--- config.mk ---
export PLATFORM = ihp-sg13g2
export DESIGN_NAME = ipd_match_ctrl
export DESIGN_NICKNAME = d
export VERILOG_FILES = /design/src/rtl/ipd_match_ctrl.sv
export SDC_FILE = /design/constraint.sdc
export NUM_CORES = 1
export LEC_CHECK = 0
export ABC_AREA = 1
export BUFFER_PORTS_ARGS = -buffer_cell sg13g2_buf_2
export CAP_MARGIN = 0
export CORE_MARGIN = 22
export CORE_UTILIZATION = 50
export CTS_BUF_LIST = sg13g2_buf_8
export CTS_CLUSTER_SIZE = 7
export DETAILED_ROUTE_END_ITERATION = 8
export PLACE_DENSITY = 0.83
export SYNTH_ARGS = -nofsm -noshare
export SYNTH_HDL_FRONTEND = slang
export SYNTH_SLANG_ARGS = --single-unit
--- constraint.sdc ---
create_clock -name clk -period 2.1 [get_ports clk]
set_input_delay 0.105 -clock clk [delete_from_list [all_inputs] [get_ports clk]]
set_output_delay 0.105 -clock clk [all_outputs]
set_load 0.02 [all_outputs]
--- src/rtl/ipd_match_ctrl.sv ---
// ipd_match_ctrl: sequences one iterated Prisoner's Dilemma match between two players
module ipd_match_ctrl #(
  parameter int NUM_ROUNDS = 200,
  parameter int ROUND_W    = 8,
  parameter int SCORE_W    = 16,
  parameter int PAY_T      = 5,
  parameter int PAY_R      = 3,
  parameter int PAY_P      = 1,
  parameter int PAY_S      = 0,
  parameter int TIMEOUT    = 15
) (
  input  logic               clk,
  input  logic               reset,
  input  logic               start,
  input  logic [ROUND_W-1:0] cfg_rounds,
  output logic               player_rst,
  output logic               round_req,
  input  logic               act_a_valid,
  input  logic               act_a,
  input  logic               act_b_valid,
  input  logic               act_b,
  output logic               opp_to_a,
  output logic               opp_to_b,
  output logic [ROUND_W-1:0] round_idx,
  output logic               last_round,
  output logic [SCORE_W-1:0] score_a,
  output logic [SCORE_W-1:0] score_b,
  output logic [ROUND_W-1:0] coop_a,
  output logic [ROUND_W-1:0] coop_b,
  output logic               busy,
  output logic               done,
  output logic               timeout_err
);
  localparam int TW  = $clog2(TIMEOUT + 1);
  localparam int SW1 = SCORE_W + 1;
  localparam logic [SCORE_W:0] PT = SW1'(PAY_T);
  localparam logic [SCORE_W:0] PR = SW1'(PAY_R);
  localparam logic [SCORE_W:0] PP = SW1'(PAY_P);
  localparam logic [SCORE_W:0] PS = SW1'(PAY_S);
  typedef enum logic [2:0] {IDLE, INIT, REQ, SCORE, UPDATE, DONE} state_t;
  state_t             state;
  logic [ROUND_W-1:0] rounds;
  logic [TW-1:0]      wait_cnt;
  logic               got_a, got_b, act_a_r, act_b_r;
  logic               have_a, have_b, expired, is_last;
  logic [SCORE_W:0]   pay_a, pay_b, sum_a, sum_b;
  assign have_a     = got_a | act_a_valid;
  assign have_b     = got_b | act_b_valid;
  assign expired    = wait_cnt == TW'(TIMEOUT - 1);
  assign is_last    = round_idx == rounds - ROUND_W'(1);
  assign last_round = busy & is_last;
  always_comb begin
    pay_a = act_a_r ? (act_b_r ? PP : PT) : (act_b_r ? PS : PR);
    pay_b = act_b_r ? (act_a_r ? PP : PT) : (act_a_r ? PS : PR);
    sum_a = {1'b0, score_a} + pay_a;
    sum_b = {1'b0, score_b} + pay_b;
  end
  // Outputs are registered alongside the state so each one tracks its state exactly.
  always_ff @(posedge clk or posedge reset) begin
    if (reset) begin
      state       <= IDLE;
      rounds      <= '0;
      wait_cnt    <= '0;
      got_a       <= 1'b0;
      got_b       <= 1'b0;
      act_a_r     <= 1'b0;
      act_b_r     <= 1'b0;
      player_rst  <= 1'b0;
      round_req   <= 1'b0;
      opp_to_a    <= 1'b0;
      opp_to_b    <= 1'b0;
      round_idx   <= '0;
      score_a     <= '0;
      score_b     <= '0;
      coop_a      <= '0;
      coop_b      <= '0;
      busy        <= 1'b0;
      done        <= 1'b0;
      timeout_err <= 1'b0;
    end else begin
      case (state)
        IDLE: if (start) begin
          rounds      <= cfg_rounds == '0 ? ROUND_W'(NUM_ROUNDS) : cfg_rounds;
          score_a     <= '0;
          score_b     <= '0;
          coop_a      <= '0;
          coop_b      <= '0;
          round_idx   <= '0;
          opp_to_a    <= 1'b0;
          opp_to_b    <= 1'b0;
          timeout_err <= 1'b0;
          player_rst  <= 1'b1;
          busy        <= 1'b1;
          state       <= INIT;
        end
        INIT: begin
          player_rst <= 1'b0;
          round_req  <= 1'b1;
          wait_cnt   <= '0;
          got_a      <= 1'b0;
          got_b      <= 1'b0;
          state      <= REQ;
        end
        REQ: begin
          if (!got_a && act_a_valid) begin
            got_a   <= 1'b1;
            act_a_r <= act_a;
          end
          if (!got_b && act_b_valid) begin
            got_b   <= 1'b1;
            act_b_r <= act_b;
          end
          if (have_a && have_b) begin
            round_req <= 1'b0;
            state     <= SCORE;
          end else if (expired) begin
            // A silent player is treated as defecting.
            if (!have_a) act_a_r <= 1'b1;
            if (!have_b) act_b_r <= 1'b1;
            timeout_err <= 1'b1;
            round_req   <= 1'b0;
            state       <= SCORE;
          end else begin
            wait_cnt <= wait_cnt + TW'(1);
          end
        end
        SCORE: begin
          score_a <= sum_a[SCORE_W] ? '1 : sum_a[SCORE_W-1:0];
          score_b <= sum_b[SCORE_W] ? '1 : sum_b[SCORE_W-1:0];
          coop_a  <= coop_a + ROUND_W'(!act_a_r);
          coop_b  <= coop_b + ROUND_W'(!act_b_r);
          state   <= UPDATE;
        end
        UPDATE: begin
          opp_to_a <= act_b_r;
          opp_to_b <= act_a_r;
          if (is_last) begin
            done  <= 1'b1;
            state <= DONE;
          end else begin
            round_idx <= round_idx + ROUND_W'(1);
            round_req <= 1'b1;
            wait_cnt  <= '0;
            got_a     <= 1'b0;
            got_b     <= 1'b0;
            state     <= REQ;
          end
        end
        DONE: begin
          done  <= 1'b0;
          busy  <= 1'b0;
          state <= IDLE;
        end
        default: state <= IDLE;
      endcase
    end
  end
endmodule

--- ihp-sg13g2_excerpts/config.mk ---
# Some lines of ihp-sg13g2/config.mk
# A value set with ?= is a default, which the design's own settings replace.
export DONT_USE_CELLS += \
sg13g2_lgcp_1 \
sg13g2_sighold \
sg13g2_slgcp_1 \
sg13g2_dfrbp_2
export IO_PLACER_V ?= Metal2
export IO_PLACER_H ?= Metal3
export CORE_MARGIN ?= 17.5
export PLACE_DENSITY ?= 0.65
export MIN_ROUTING_LAYER    ?= Metal2
export MAX_ROUTING_LAYER    ?= Metal5
--- ihp-sg13g2_excerpts/tech.lef ---
# Some lines of ihp-sg13g2/lef/sg13g2_tech.lef
LAYER Metal1
  TYPE ROUTING ;
  DIRECTION HORIZONTAL ;
  PITCH 0.42 ;
  WIDTH 0.16 ;
END Metal1
LAYER Metal2
  TYPE ROUTING ;
  DIRECTION VERTICAL ;
  PITCH 0.48 ;
  WIDTH 0.20 ;
END Metal2
LAYER Metal3
  TYPE ROUTING ;
  DIRECTION HORIZONTAL ;
  PITCH 0.42 ;
  WIDTH 0.20 ;
END Metal3
LAYER Metal4
  TYPE ROUTING ;
  DIRECTION VERTICAL ;
  PITCH 0.48 ;
  WIDTH 0.20 ;
END Metal4
LAYER Metal5
  TYPE ROUTING ;
  DIRECTION HORIZONTAL ;
  PITCH 0.42 ;
  WIDTH 0.20 ;
END Metal5
# Some lines of ihp-sg13g2/lef/sg13g2_stdcell.lef
SITE CoreSite
  CLASS CORE ;
  SIZE 0.48 BY 3.78 ;
END CoreSite
--- ihp-sg13g2_excerpts/setRC.tcl ---
# Some lines of ihp-sg13g2/setRC.tcl
# Resistance in kohm and capacitance in pF, per um of wire. Final timing uses extracted values instead.
set_layer_rc -layer Metal2 -resistance 2.53519E-03 -capacitance 1.69121E-04
set_layer_rc -layer Metal3 -resistance 1.54329E-03 -capacitance 1.82832E-04
set_layer_rc -layer Metal4 -resistance 6.31424E-04 -capacitance 1.66454E-04
set_layer_rc -layer Metal5 -resistance 6.84051E-04 -capacitance 8.57431E-05
set_wire_rc -signal -resistance 2.07259E-03 -capacitance 1.73072E-04
set_wire_rc -clock -resistance 2.48603E-03 -capacitance 1.44812E-04
--- ihp-sg13g2_excerpts/cells.lib ---
/* An excerpt, not the whole library; the values are those that the flow read. It holds, for a
   selection of cell families, the type with the most total area after synthesis (run 1). Some cells
   of the worst setup path after layout (run 1) are included. Some of that path's arcs have their
   delay table, in full. Everything else is left out. */
/* ihp-sg13g2/lib/sg13g2_stdcell_typ_1p20V_25C.lib */
library (sg13g2_stdcell_typ_1p20V_25C) {
  delay_model : table_lookup;
  capacitive_load_unit (1,pf);
  leakage_power_unit : "1pW";
  time_unit : "1ns";
  voltage_unit : "1V";
  nom_temperature : 25;
  nom_voltage : 1.2;
  operating_conditions (sg13g2_stdcell_typ_1p20V_25C) {
    process : 1;
    temperature : 25;
    voltage : 1.2;
  }
  lu_table_template (TIMING_DELAY_7x7ds1) {
    variable_1 : input_net_transition;
    variable_2 : total_output_net_capacitance;
  }
  cell (sg13g2_dfrbpq_1) {
    area : 48.9888;
    cell_leakage_power : 510.516;
    pin (Q) {
      direction : "output";
      function : "IQ";
      max_capacitance : 0.3;
    }
    pin (CLK) {
      direction : "input";
      capacitance : 0.00276968;
    }
    pin (D) {
      direction : "input";
      capacitance : 0.00141962;
    }
    pin (RESET_B) {
      direction : "input";
      capacitance : 0.00508666;
    }
    ff (IQ,IQN) {
      clear : "RESET_B'";
      clocked_on : "CLK";
      next_state : "D";
    }
  }
  cell (sg13g2_inv_1) {
    area : 5.4432;
    cell_leakage_power : 63.0032;
    pin (Y) {
      direction : "output";
      function : "!(A)";
      max_capacitance : 0.3;
    }
    pin (A) {
      direction : "input";
      capacitance : 0.00286745;
    }
  }
  cell (sg13g2_nand2_1) {
    area : 7.2576;
    cell_leakage_power : 81.2456;
    pin (Y) {
      direction : "output";
      function : "!(A*B)";
      max_capacitance : 0.3;
    }
    pin (A) {
      direction : "input";
      capacitance : 0.00288593;
    }
    pin (B) {
      direction : "input";
      capacitance : 0.00297812;
    }
  }
  cell (sg13g2_nand4_1) {
    area : 10.8864;
    pin (Y) {
      direction : "output";
      function : "!(A*B*C*D)";
      max_capacitance : 0.3;
      timing () {
        related_pin : "A";
        timing_sense : negative_unate;
        timing_type : combinational;
        cell_fall (TIMING_DELAY_7x7ds1) {
          index_1 ("0.0186, 0.0966, 0.174, 0.3294, 0.6408, 1.263, 2.5074");
          index_2 ("0.001, 0.0234, 0.039, 0.0648, 0.108, 0.18, 0.3");
          values ( \
            "0.0571422, 0.23621, 0.358715, 0.560983, 0.899797, 1.46363, 2.40448", \
            "0.0832838, 0.269501, 0.392465, 0.595222, 0.934148, 1.49842, 2.43911", \
            "0.101703, 0.302745, 0.426483, 0.629321, 0.968394, 1.53301, 2.47339", \
            "0.128065, 0.362824, 0.492718, 0.69756, 1.03638, 1.60097, 2.54196", \
            "0.166688, 0.458366, 0.607765, 0.829731, 1.17673, 1.74079, 2.68016", \
            "0.222943, 0.598115, 0.783269, 1.04512, 1.43144, 2.02012, 2.9652", \
            "0.306275, 0.798252, 1.03454, 1.36326, 1.83016, 2.50546, 3.51282" \
          );
        }
      }
    }
    pin (A) {
      direction : "input";
      capacitance : 0.00287103;
    }
    pin (B) {
      direction : "input";
      capacitance : 0.00301034;
    }
    pin (C) {
      direction : "input";
      capacitance : 0.00302907;
    }
    pin (D) {
      direction : "input";
      capacitance : 0.00299934;
    }
  }
  cell (sg13g2_o21ai_1) {
    area : 9.072;
    cell_leakage_power : 126.64;
    pin (Y) {
      direction : "output";
      function : "!((A1+A2)*B1)";
      max_capacitance : 0.3;
    }
    pin (A1) {
      direction : "input";
      capacitance : 0.00337155;
    }
    pin (A2) {
      direction : "input";
      capacitance : 0.0033406;
    }
    pin (B1) {
      direction : "input";
      capacitance : 0.00320963;
    }
  }
  cell (sg13g2_xnor2_1) {
    area : 14.5152;
    cell_leakage_power : 194.767;
    pin (Y) {
      direction : "output";
      function : "!(A^B)";
      max_capacitance : 0.3;
      timing () {
        related_pin : "A";
        timing_sense : non_unate;
        timing_type : combinational;
        cell_rise (TIMING_DELAY_7x7ds1) {
          index_1 ("0.0186, 0.0966, 0.174, 0.3294, 0.6408, 1.263, 2.5074");
          index_2 ("0.001, 0.0234, 0.039, 0.0648, 0.108, 0.18, 0.3");
          values ( \
            "0.0543961, 0.186415, 0.276347, 0.425112, 0.673708, 1.0878, 1.77715", \
            "0.0819378, 0.218583, 0.308879, 0.457737, 0.706543, 1.12047, 1.81123", \
            "0.0990472, 0.246367, 0.337443, 0.486359, 0.735361, 1.15033, 1.8393", \
            "0.12188, 0.295512, 0.392438, 0.544284, 0.793939, 1.20834, 1.89846", \
            "0.150674, 0.374493, 0.486539, 0.652652, 0.911142, 1.32857, 2.01918", \
            "0.186094, 0.487448, 0.627663, 0.825129, 1.11529, 1.55645, 2.25615", \
            "0.232454, 0.638056, 0.827124, 1.08221, 1.43543, 1.94333, 2.70026" \
          );
        }
      }
    }
    pin (A) {
      direction : "input";
      capacitance : 0.00562179;
    }
    pin (B) {
      direction : "input";
      capacitance : 0.00508831;
    }
  }
}
After elaboration in Yosys (flattened, before gate mapping) --
Index checks and enable logic that the tools add are counted.
Cells by class: muxes and demuxes 54, reduce and logical (&&, ||, !) cells 29, equality and inequality tests 16, add/sub/neg operators 7, bitwise gates (word level) 3
Operators by type and width (count):
- 16-bit case mux with 2 select lines | 2
- 16-bit two-way mux | 3
- 8-bit case mux with 2 select lines | 3
- 16-bit by 3-bit adder with 17-bit output | 2
- 3-bit two-way mux | 8
- 8-bit two-way mux | 3
- 1-bit two-way mux | 19
- 8-bit by 1-bit adder with 8-bit output | 2
- 2-bit inequality test (second input constant) | 8
- 3-bit case mux with 5 select lines | 1
- 2-bit AND reduction | 7
- 4-bit two-way mux | 3
- 1-bit case mux with 2 select lines | 6
- 4-bit case mux with 3 select lines | 1
- 3-bit AND reduction | 4
- 2-bit nonzero test | 6
- 1-bit case mux with 3 select lines | 3
- 8-bit by 1-bit adder with 8-bit output (second input constant) | 1
- 8-bit == test | 1
- 8-bit logical NOT | 1
- 4-bit AND reduction | 2
- 8-bit by 1-bit subtractor with 8-bit output (second input constant) | 1
- 3-bit by 2-bit == test with 1-bit output (second input constant) | 2
- 3-bit == test (second input constant) | 2
- 11 further kinds | 18
Storage, ports and cells: register bits after elaboration 82

Longest topological paths before layout --
Gate-level depths: netlist (run 1).
depth in word-level cells 6, gate-level depth with buffers 17, depth with buffers taken out 17

Least setup slack after synthesis (run 1) --
No wires, ideal clock.
path type register to register, start register act_a_r, end register score_a[5], stages on the path, launching flop included 18, clock period less this slack 1886 ps, buffers on the path 3, path slack 214 ps, setup time 117 ps, arrival 1769 ps, data required time 1983 ps, cell sequence dfrbpq_1 buf_16 inv_4 nand2_2 nand2_2 o21ai_1 nand2_2 nand2_2 nand4_1 nor3_2 nand4_1 nor3_2 nand4_1 buf_4 buf_16 nand2_2 nand2_2 nand2_2
Between the ends: cells in the longest elaborated chain, start to end 4
Ends and longest elaborated chain:
- from (decl) | line 44 | logic got_a, got_b, act_a_r, act_b_r;
- from (signal assigned) | line 107 | act_a_r <= act_a;
- 3-bit two-way mux | line 53 | pay_a = act_a_r ? (act_b_r ? PP : PT) : (act_b_r ? PS : PR);
- 16-bit by 3-bit adder with 17-bit output | line 55 | sum_a = {1'b0, score_a} + pay_a;
- 16-bit two-way mux | line 128 | score_a <= sum_a[SCORE_W] ? '1 : sum_a[SCORE_W-1:0];
- 16-bit case mux with 2 select lines | line 81 | case (state)
- to (signal assigned) | line 128
- to (decl) | line 26 | output logic [SCORE_W-1:0] score_a,
Every way passes these cells. A chain may end at the register's enable or synchronous reset.

Worst setup path in the final report (run 1) --
start register act_b_r, end register score_b[4]
Between the ends: cells in the longest elaborated chain, start to end 4
Ends and longest elaborated chain:
- from (decl) | line 44
- from (signal assigned) | line 111 | act_b_r <= act_b;
- 3-bit two-way mux | line 54 | pay_b = act_b_r ? (act_a_r ? PP : PT) : (act_a_r ? PS : PR);
- 16-bit by 3-bit adder with 17-bit output | line 56 | sum_b = {1'b0, score_b} + pay_b;
- 16-bit two-way mux | line 129 | score_b <= sum_b[SCORE_W] ? '1 : sum_b[SCORE_W-1:0];
- 16-bit case mux with 2 select lines | line 81
- to (signal assigned) | line 129
- to (decl) | line 27 | output logic [SCORE_W-1:0] score_b,
Every way passes these cells.

The excerpt's cells in the synthesized netlist (run 1) --
Cells by type:
- dfrbpq_1 | count 82, total area 4017.1 um^2
- nand2_1 | count 132, total area 958.0 um^2
- xnor2_1 | count 31, total area 450.0 um^2
- inv_1 | count 75, total area 408.2 um^2
- o21ai_1 | count 42, total area 381.0 um^2
- nand4_1 | count 7, total area 76.2 um^2
- other types (24) | count 197, total area 1982.9 um^2
- all cells | count 566, total area 8273.4 um^2

Cell delays on the worst setup path of the routed design (run 1) --
With extracted wires. A load is pins plus wire; the timer also models wire resistance, so a delay can differ from the table's value at that load.
Launch: path type register to register, clock arrival at the launching flip-flop 0.2240 ns
Arcs:
- dfrbpq_2 | timing arc CLK->Q, edge in and out rise->rise, wire delay to the input 0.0000 ns, input slew 0.0309 ns, fanout 5, load 0.0272 pF, cell delay 0.2144 ns
- buf_2 | timing arc A->X, edge in and out rise->rise, wire delay to the input 0.0002 ns, input slew 0.0665 ns, fanout 2, load 0.0117 pF, cell delay 0.0955 ns
- nand2_2 | timing arc A->Y, edge in and out rise->fall, wire delay to the input 0.0001 ns, input slew 0.0362 ns, fanout 3, load 0.0239 pF, cell delay 0.0850 ns
- xnor2_1 | timing arc A->Y, edge in and out fall->rise, wire delay to the input 0.0004 ns, input slew 0.0824 ns, fanout 2, load 0.0102 pF, cell delay 0.1328 ns
- nand2_1 | timing arc A->Y, edge in and out rise->fall, wire delay to the input 0.0001 ns, input slew 0.1208 ns, fanout 1, load 0.0085 pF, cell delay 0.0970 ns
- nand2_2 | timing arc A->Y, edge in and out fall->rise, wire delay to the input 0.0001 ns, input slew 0.0741 ns, fanout 3, load 0.0116 pF, cell delay 0.0530 ns
- nand4_1 | timing arc A->Y, edge in and out rise->fall, wire delay to the input 0.0001 ns, input slew 0.0520 ns, fanout 3, load 0.0158 pF, cell delay 0.1883 ns
- nor3_2 | timing arc B->Y, edge in and out fall->rise, wire delay to the input 0.0002 ns, input slew 0.2054 ns, fanout 3, load 0.0108 pF, cell delay 0.1558 ns
- nand4_1 | timing arc A->Y, edge in and out rise->fall, wire delay to the input 0.0001 ns, input slew 0.1182 ns, fanout 2, load 0.0099 pF, cell delay 0.1642 ns
- nor3_2 | timing arc B->Y, edge in and out fall->rise, wire delay to the input 0.0001 ns, input slew 0.1490 ns, fanout 3, load 0.0152 pF, cell delay 0.1665 ns
- nand4_1 | timing arc D->Y, edge in and out rise->fall, wire delay to the input 0.0001 ns, input slew 0.1360 ns, fanout 3, load 0.0117 pF, cell delay 0.2059 ns
- buf_2 | timing arc A->X, edge in and out fall->fall, wire delay to the input 0.0001 ns, input slew 0.1639 ns, fanout 8, load 0.0305 pF, cell delay 0.1592 ns
- nand2_1 | timing arc A->Y, edge in and out fall->rise, wire delay to the input 0.0006 ns, input slew 0.0618 ns, fanout 1, load 0.0052 pF, cell delay 0.0486 ns
- nand2_1 | timing arc A->Y, edge in and out rise->fall, wire delay to the input 0.0001 ns, input slew 0.0386 ns, fanout 1, load 0.0060 pF, cell delay 0.0578 ns
- nand2_1 | timing arc A->Y, edge in and out fall->rise, wire delay to the input 0.0001 ns, input slew 0.0586 ns, fanout 1, load 0.0031 pF, cell delay 0.0404 ns
At the end point: arrival 2.0908 ns, data required time 2.2078 ns, path slack 0.1170 ns

==> results of run 1 <==
==> power by group through the flow <==
stage / Combinational (µW) / Clock, µW / Sequential [µW]
floorplan: 1200 / 0 / 3410
global placement: 1950 / 0 / 3240
CTS: 2050 / 1060 / 3250
detailed placement: 2030 / 0 / 3270
finish: 2070 / 1040 / 3250
global route: 2290 / 1120 / 3310
==> final cells by class <==
type	instances	area, µm²
Sequential cell	82	4020
Timing Repair Buffer	131	1130
Fill cell	870	6330
Multi-Input combinational cell	390	3600
Clock buffer	17	401
Inverter	77	426
Clock inverter	14	76.2
==> metrics by stage <==
stage | cells | utilization (%)
6_report | 711 | 60.4
5_1_grt | 711 | 60.4
4_1_cts | 699 | 59.7
3_5_place_dp | 668 | 56.7
3_3_place_gp | 668 | 56.7
2_1_floorplan | 566 | -
==> metal layers <==
layer	part of all wire (%)	up-vias	global-route usage, %
Metal3	42	85	11.2
Metal1	-	2129	-
Metal2	56	1812	19.8
Metal4	2.1	4	0.0938
Metal5	0.086	-	0
==> critical path, cell delays in order (launching register included) <==
cell      delay, ns
dfrbpq_2       0.21
buf_2          0.10
nand2_2        0.08
xnor2_1        0.13
nand2_1        0.10
nand2_2        0.05
nand4_1        0.19
nor3_2         0.16
nand4_1        0.16
nor3_2         0.17
nand4_1        0.21
buf_2          0.16
nand2_1        0.05
nand2_1        0.06
nand2_1        0.04
==> placed cells by master, fill, tap and decap left out <==
cell      count
a22oi_1       6
nor3_1       13
nor2_2        1
inv_1        89
nand2_1     129
mux2_1        2
nor2b_2       2
xnor2_1      31
nand4_1       7
buf_1        46
a21oi_1      23
buf_2        83
dfrbpq_2      2
inv_4         1
xor2_1        4
inv_2         1
nand2b_1      8
nand3b_1      1
buf_8        19
nor3_2        5
nor4_1        2
and3_1        2
nand2_2      39
nor2_1       43
dfrbpq_1     80
a21o_1        2
and2_1        3
nor2b_1       5
o21ai_1      42
nand3_1      20
==> worst paths after layout <==
kind / startpoint / to / slack [ns]
worst max-delay path: act_b_r / score_b[4] / 0.12
worst min-delay path: act_a_valid / got_a / 0.06
worst max register to register: act_b_r / score_b[4] / 0.12
worst min register to register: coop_a[7] / coop_a[7] / 0.29
max in group asynchronous: reset / round_idx[0] / 1.22
min in group asynchronous: reset / coop_a[5] / 0.20
==> cell usage after synthesis, drive strengths merged (3+ instances only) <==
master and count:
and2 3, xor2 4, nand2b 8, nand3 20
xnor2 31, buf 17, nor2 44, nand2 168
nand4 7, o21ai 42, nor2b 7, a21oi 23
dfrbpq 82, inv 77, a22oi 6, nor3 18
==> cells by family after synthesis <==
family / synth area share, %
simple gates: 28.5
buf+inv: 8.11
xor+xnor: 6.14
mux: 0.439
flops: 48.6
compound gates: 8.22
==> repair_timing <==
| item | CTS | global route |
|---|---|---|
| endpoints found under the setup margin | 0 | 24 |
| gates resized for setup | 0 | 6 |
| setup buffers | 0 | 12 |
| hold endpoints to repair | 0 | 0 |
==> flip-flops by register name (all words and copies together) (netlist names), 3 cells and up <==
name	cells
score_a	16
score_b	16
coop_a	8
coop_b	8
round_idx	8
rounds	8
wait_cnt	4
state	3
==> results.ini, run 1 <==
[power]
power_density_nw_per_um2=659
switching_share_pct=32.1
peakVddDrop_mv=16.7
p_total_uw=6360
power_frac_comb_pct=32.5
p_int_uw=4320
pwr-share-seq_pct=51.1
p_leak_uw=0.448
p_switching_uw=2050
clockPowerShare_pct=16.4

[timing]
tns_ns=0
timing.final.ws_setup_ns=0.117
fin_worst_skew_ns=0.00325
slew_headroom_pct=84.3
drv_fanout=1
finalMaxSlewViolations=0
timing.final.crit_share_pct=94.4
period_needed_ns=1.98
setup_viol=0
tightest_slew_ns=0.395
timing.fmax_mhz=504
timing.hold.ws_ns=0.0649
final-hold-violation-count=0
rsz0062_at_grt=true

[yosys]
seq_area_frac_synth_pct=48.6
synth_nets=581
avgSynthCellArea_um2=14.6
synthCells=566
synth_area_um2=8270
ys_warn_count=1
synthDistinctLibCells=30
ys.flop_type=dfrbpq_1
synth_top_area_share_pct=48.6
synth.area.top_cells=dfrbpq_1 49%, nand2_1 12%, xnor2_1 5.4%
yosysTopAreaCell=dfrbpq_1
ys_ff_latch=82

[outcome]
outcome=finished, violations left
failed_checks=max-fanout violations

[critical_path]
required_ns=2.21
path_class=reg2reg
startpoint_type=register
end_kind=register
critPathArrivalTime_ns=2.09
r2r_cells=14
critPathMaxFanout=8

[global_routing]
antenna_found_initial=0
grt_overflow_total=0
grt_pass1_vias=4051
grt_pass1_wl_mm=25.4
grt_max_degree=17
track_usage_pct=7.50

[detailed_routing]
drtAntennaViolNets=0
wl_per_cell_um=23.0
vias=4030
metal4_length_um=348
route.detailed.drc=0
vias_per_cell=5.67
wl_metal3_mm=6.89
first_pass_iters=4
drtIter0Drc=240
totalWireLength_mm=16.4
routedLengthmetal2_mm=9.12

[flow_run]
drv_cap=0

[floorplanning]
die_h_um=173
die-area_um2=29800
initial_core_util_pct=51.8
core_area_um2=16000
rows=33
die_w_um=173
io_pins=79
tap_cells=0

[cells_and_area]
fin_nets=714
antennaDiodeCount=0
finalInstanceArea_um2=9650
drive_gt1_share_pct=21.5
areaGrowthSynthToFinish_pct=16.7

[hold_path]
worstHoldPathCells=3
hp-class=in2reg

[clock_tree]
htree_levels=4
clock_latency_ns=0.23
cts-root-buf=buf_8
clock_sinks=82
hold_buffers=0
clock_path_buffers=2
clk_pin_slew_ns=0.03
numCtsBuffers=17
cts_tree=built

[placed_design]
port-buffer-count=78
pre_cts_slack_ns=0.0595
dp_hpwl_mm=12.8
place_area_um2=9070
place.gp.congestion=0.515

Note: power is estimated with default switching activity, not from simulation.
==> inputs of run 2 (changes only) <==
CORE_ASPECT_RATIO = 1.5   (was unset)
GPL_TIMING_DRIVEN = 0   (was unset)
==> results.ini, run 2 (same netlist as run 1, synthesis figures left out) <==
[floorplanning]
initial_core_util_pct=51.0
die_h_um=202
io_pins=79
tap_cells=0
rows=41
core_area_um2=16200
die-area_um2=30000
die_w_um=149

[cells_and_area]
final_cell_mix=122 x nand2_1, 89 x inv_1, 80 x buf_1, 80 x dfrbpq_1, 78 x buf_2
reg.largest.list=score_a: 16 flops, score_b: 16 flops
areaGrowthSynthToFinish_pct=22.1
drive_gt1_share_pct=21.9
fin_util_pct=62.3
antennaDiodeCount=0
finalInstanceArea_um2=10100
fin_nets=751
layout_commonest_cell=nand2_1

[global_routing]
grt_overflow_total=0
grt_pass1_vias=4067
antenna_found_initial=0
use_metal4_pct=0.172
track_usage_pct=8.24
grt.busiest_layer=Metal2
grt_util_metal3_pct=10.2
grt_max_degree=17
grt_pass1_wl_mm=27.2
use_metal2_pct=24.5

[critical_path]
rr_startpoint=act_b_r
cp_cell_sequence=nor2_2 -> nor2b_2 -> o21ai_1 -> buf_1 -> nand2_2 -> nand2_2 -> nand4_1 -> nor3_2 -> nand4_1 -> nor3_2 -> nand4_1 -> buf_4 -> buf_16 -> buf_16 -> nand2_2 -> nand2_2 -> nand2_2
critPathMaxFanout=8
required_ns=2.22
critPathArrivalTime_ns=2.16
slowest_delay_ns=0.22
cp-startpoint=act_b_r
startpoint_type=register
end_kind=register
path_class=reg2reg
path_common_cell=nand2_2
path_buf_inv=4
path_delay_family=simple AND/OR/NAND/NOR gates
cp_slowest_cell=dfrbpq_2

[timing]
rsz0062_at_grt=true
timing.final.ws_setup_ns=0.0536
setup_viol=0
slew_headroom_pct=84.2
timing.final.crit_share_pct=97.4
timing.fmax_mhz=489
period_needed_ns=2.05
tightest_slew_ns=0.395
fin_worst_skew_ns=0.0105
drv_fanout=1
finalMaxSlewViolations=0
final-hold-violation-count=0

[placed_design]
dp_hpwl_mm=13.7
port-buffer-count=78
place.gp.congestion=0.507
place_area_um2=9180
pre_cts_slack_ns=-0.369

[clock_tree]
clock_path_buffers=2
clock_latency_ns=0.24
numCtsBuffers=17
cts_tree=built
clk_pin_slew_ns=0.03
clock_sinks=82
htree_levels=4
cts-root-buf=buf_8
hold_buffers=0

[hold_path]
hp-class=in2reg
hp-start=act_a_valid

[detailed_routing]
totalWireLength_mm=18.1
drtAntennaViolNets=0
vias_per_cell=5.96
drtIter0Drc=211
vias=4460
route.detailed.drc=0
metal4_length_mm=1.07
wl_per_cell_um=24.2
routedLengthmetal2_mm=10.5
wl_metal3_mm=6.47
first_pass_iters=4

[power]
p_leak_uw=0.444
power_density_nw_per_um2=641
p_total_uw=6480
peakVddDrop_mv=7.28

[outcome]
failed_checks=max-fanout violations
outcome=finished, violations left

[flow_run]
drv_cap=0

run 2: area by class of cell:
| type | count | area (µm²) |
|---|---|---|
| timing repair buffer | 152 | 1350 |
| buffer | 16 | 200 |
| clock buffer | 17 | 401 |
| inverter | 77 | 426 |
| multi-input combinational | 390 | 3630 |
| fill | 843 | 6110 |
| sequential | 82 | 4020 |
| clock inverter | 14 | 76.2 |
run 2: path summary, 6_finish.rpt:
check                      slack, ns  cells after the start     endpoint
setup / recovery                0.05                     17   score_a[0]
hold / removal                  0.06                      3        got_a
setup reg to reg                0.05                     17   score_a[0]
hold reg to reg                 0.29                      1    coop_b[7]
max in group asynchronous       1.20                      5   score_a[0]
min in group asynchronous       0.29                      3  score_a[13]
run 2: power by group:
part           switching, µW  internal, µW  total [µW]
clock                    424           609        1030
sequential               344          2910        3250
combinational           1340           851        2190
run 2: metal layers:
metal	vias up	share of wire, %
Metal3	226	36
Metal2	2021	58
Metal5	-	0.061
Metal1	2211	-
Metal4	2	5.9
run 2: through the flow:
stage / hold WS (ns) / setup TNS, ns / cells
finish: 0.0592 / 0 / 748
global route: 0.0609 / -1.59 / 748
CTS: 0.0456 / 0 / 730
detailed placement: 0.282 / -6.43 / 671
global placement: 0.270 / -17.62 / 644
floorplan: 0.204 / 0 / 566
run 2: tightest hold or removal path, stage by stage:
cell and delay [ns]:
buf_2 0.07, nand2_1 0.04, o21ai_1 0.05
run 2: timing repair:
| action | in CTS | in global routing |
|---|---|---|
| resized for setup | 5 | 20 |
| pin swaps | 7 | 11 |
| setup buffers | 28 | 23 |
| setup endpoints to repair | 31 | 29 |
==> inputs of run 3 (changes only) <==
--- a/config.mk
+++ b/config.mk
@@ -7,5 +7,5 @@
 export LEC_CHECK = 0
 export ABC_AREA = 1
-export BUFFER_PORTS_ARGS = -buffer_cell sg13g2_buf_2
+export BUFFER_PORTS_ARGS = -buffer_cell sg13g2_buf_1
 export CAP_MARGIN = 0
 export CORE_ASPECT_RATIO = 1.5
==> constraint.sdc (replaced) <==
create_clock -name clk -period 2.1 [get_ports clk]
set_input_delay 0.525 -clock clk [delete_from_list [all_inputs] [get_ports clk]]
set_output_delay 0.525 -clock clk [all_outputs]
set_load 0.02 [all_outputs]
==> results.ini, run 3 (same netlist as run 1, synthesis figures left out) <==
[global_routing]
grt_max_degree=17
grt_overflow_total=0
track_usage_pct=8.09
grt_pass1_vias=4044
grt_pass1_wl_mm=26.8
antenna_found_initial=0

[power]
peakVddDrop_mv=9.19
switching_share_pct=33.1
clockPowerShare_pct=16.0
p_total_uw=6440
power_density_nw_per_um2=643
p_leak_uw=0.446
p_int_uw=4310
pwr-share-seq_pct=50.6
p_switching_uw=2130
power_frac_comb_pct=33.4

[cells_and_area]
areaGrowthSynthToFinish_pct=21.0
n_fill_cell=854
fin_nets=759
reg.largest.list=score_a: 16 flops, score_b: 16 flops
multiInputGateArea_um2=3620
fin_cells=756
regArea_um2=4020
antennaDiodeCount=0
layout_commonest_cell=buf_1
final_cell_mix=162 x buf_1, 127 x nand2_1, 88 x inv_1, 80 x dfrbpq_1, 42 x o21ai_1
drive_gt1_share_pct=11.6

[outcome]
failed_checks=max-fanout violations, negative setup slack
outcome=finished, violations left

[critical_path]
required_ns=2.22
path_common_cell=buf_1
end_kind=register
startpoint_type=register
critPathMaxFanout=6
path_class=reg2reg
critPathArrivalTime_ns=2.27
cp_slowest_cell=dfrbpq_2
slowest_delay_ns=0.23

[detailed_routing]
wl_per_cell_um=24.1
drtIter0Drc=261
route.detailed.drc=0
totalWireLength_mm=18.3
vias=4448
first_pass_iters=4
drtAntennaViolNets=0
vias_per_cell=5.88

[floorplanning]
io_pins=79
initial_core_util_pct=51.0
die_h_um=202
rows=41
tap_cells=0
core_area_um2=16200
die_w_um=149
die-area_um2=30000

[clock_tree]
clock_path_buffers=2
clock_sinks=82
cts-root-buf=buf_8
htree_levels=4
clk_pin_slew_ns=0.03
cts_tree=built
clock_latency_ns=0.23
numCtsBuffers=17

[placed_design]
port-buffer-count=78
dp.cells=671
place.gp.congestion=0.513
pre_cts_slack_ns=-0.365
dp_hpwl_mm=13.7

[flow_run]
drv_cap=0

[hold_path]
hp-class=reg2reg

[timing]
rsz0062_at_grt=true
drv_fanout=1
finalMaxSlewViolations=0
tightest_slew_ns=0.357
slew_headroom_pct=85.8
fin_worst_skew_ns=0.00467
period_needed_ns=2.15
final-hold-violation-count=0
timing.final.ws_setup_ns=-0.0547
timing.fmax_mhz=464
setup_viol=6
timing.final.crit_share_pct=103

run 3: cell count changes in the layout (fill, tap and decap cells not counted), sizes merged:
| cell | delta |
|---|---|
| buf | +8 |
run 3: final timing paths:
kind	startpoint	cells past startpoint	slack, ns	end
max	act_a_r	25	-0.05	score_a[1]
min reg2reg	coop_a[7]	1	0.28	coop_a[7]
max in group asynchronous	reset	5	0.95	done
min in group asynchronous	reset	3	0.65	score_a[14]
max reg2reg	act_a_r	25	-0.05	score_a[1]
min	coop_a[7]	1	0.28	coop_a[7]
run 3: stage by stage:
step / hold slack (ns) / setup TNS, ns / utilization [%] / instance area, µm²
2_1_floorplan: 0.282 / 0 / - / 8280
4_1_cts: 0.289 / 0 / 60.0 / 9730
6_report: 0.282 / -0.0787 / 61.7 / 10000
3_3_place_gp: 0.267 / -0.518 / 54.5 / 8840
3_5_place_dp: 0.279 / -6.70 / 55.7 / 9040
5_1_grt: 0.308 / -2.26 / 61.7 / 10000
run 3: cell type report:
type,instances,share of cell area (%)
clock buffer,17,4.01
multi-input combinational,390,36.1
inverter,77,4.28
buffer,16,1.99
sequential,82,40.2
clock inverter,14,0.761
timing repair buffer,160,12.7
run 3: worst max-delay path, delay by kind of cell (launching register included):
family,cells,cell delay [ns]
buf+inv,18,1.23
flops,1,0.23
simple gates,6,0.43
xor+xnor,1,0.15
run 3: power by group through the flow:
stage                     combinational [µW]  sequential [µW]  clock [µW]
after CTS                               2060             3240        1040
after global placement                  1900             3220           0
final                                   2150             3260        1030
after detailed placement                2040             3260           0
after floorplan                         1200             3400           0
after global routing                    2380             3310        1110
run 3: repair_timing:
item,in CTS,in global routing
pin swaps,8,12
hold buffers,0,0
hold endpoints to repair,0,0
gates resized for setup,6,16
setup endpoints to repair,30,34
setup buffers,27,35
run 3: routing by layer:
layer	vias up	global-route usage [%]	wire length, µm	share of wire, %
Metal5	-	0	23	0.13
Metal3	223	9.87	6460	35
Metal1	2217	-	-	-
Metal2	2006	24.1	10400	57
Metal4	2	0.282	1390	7.6
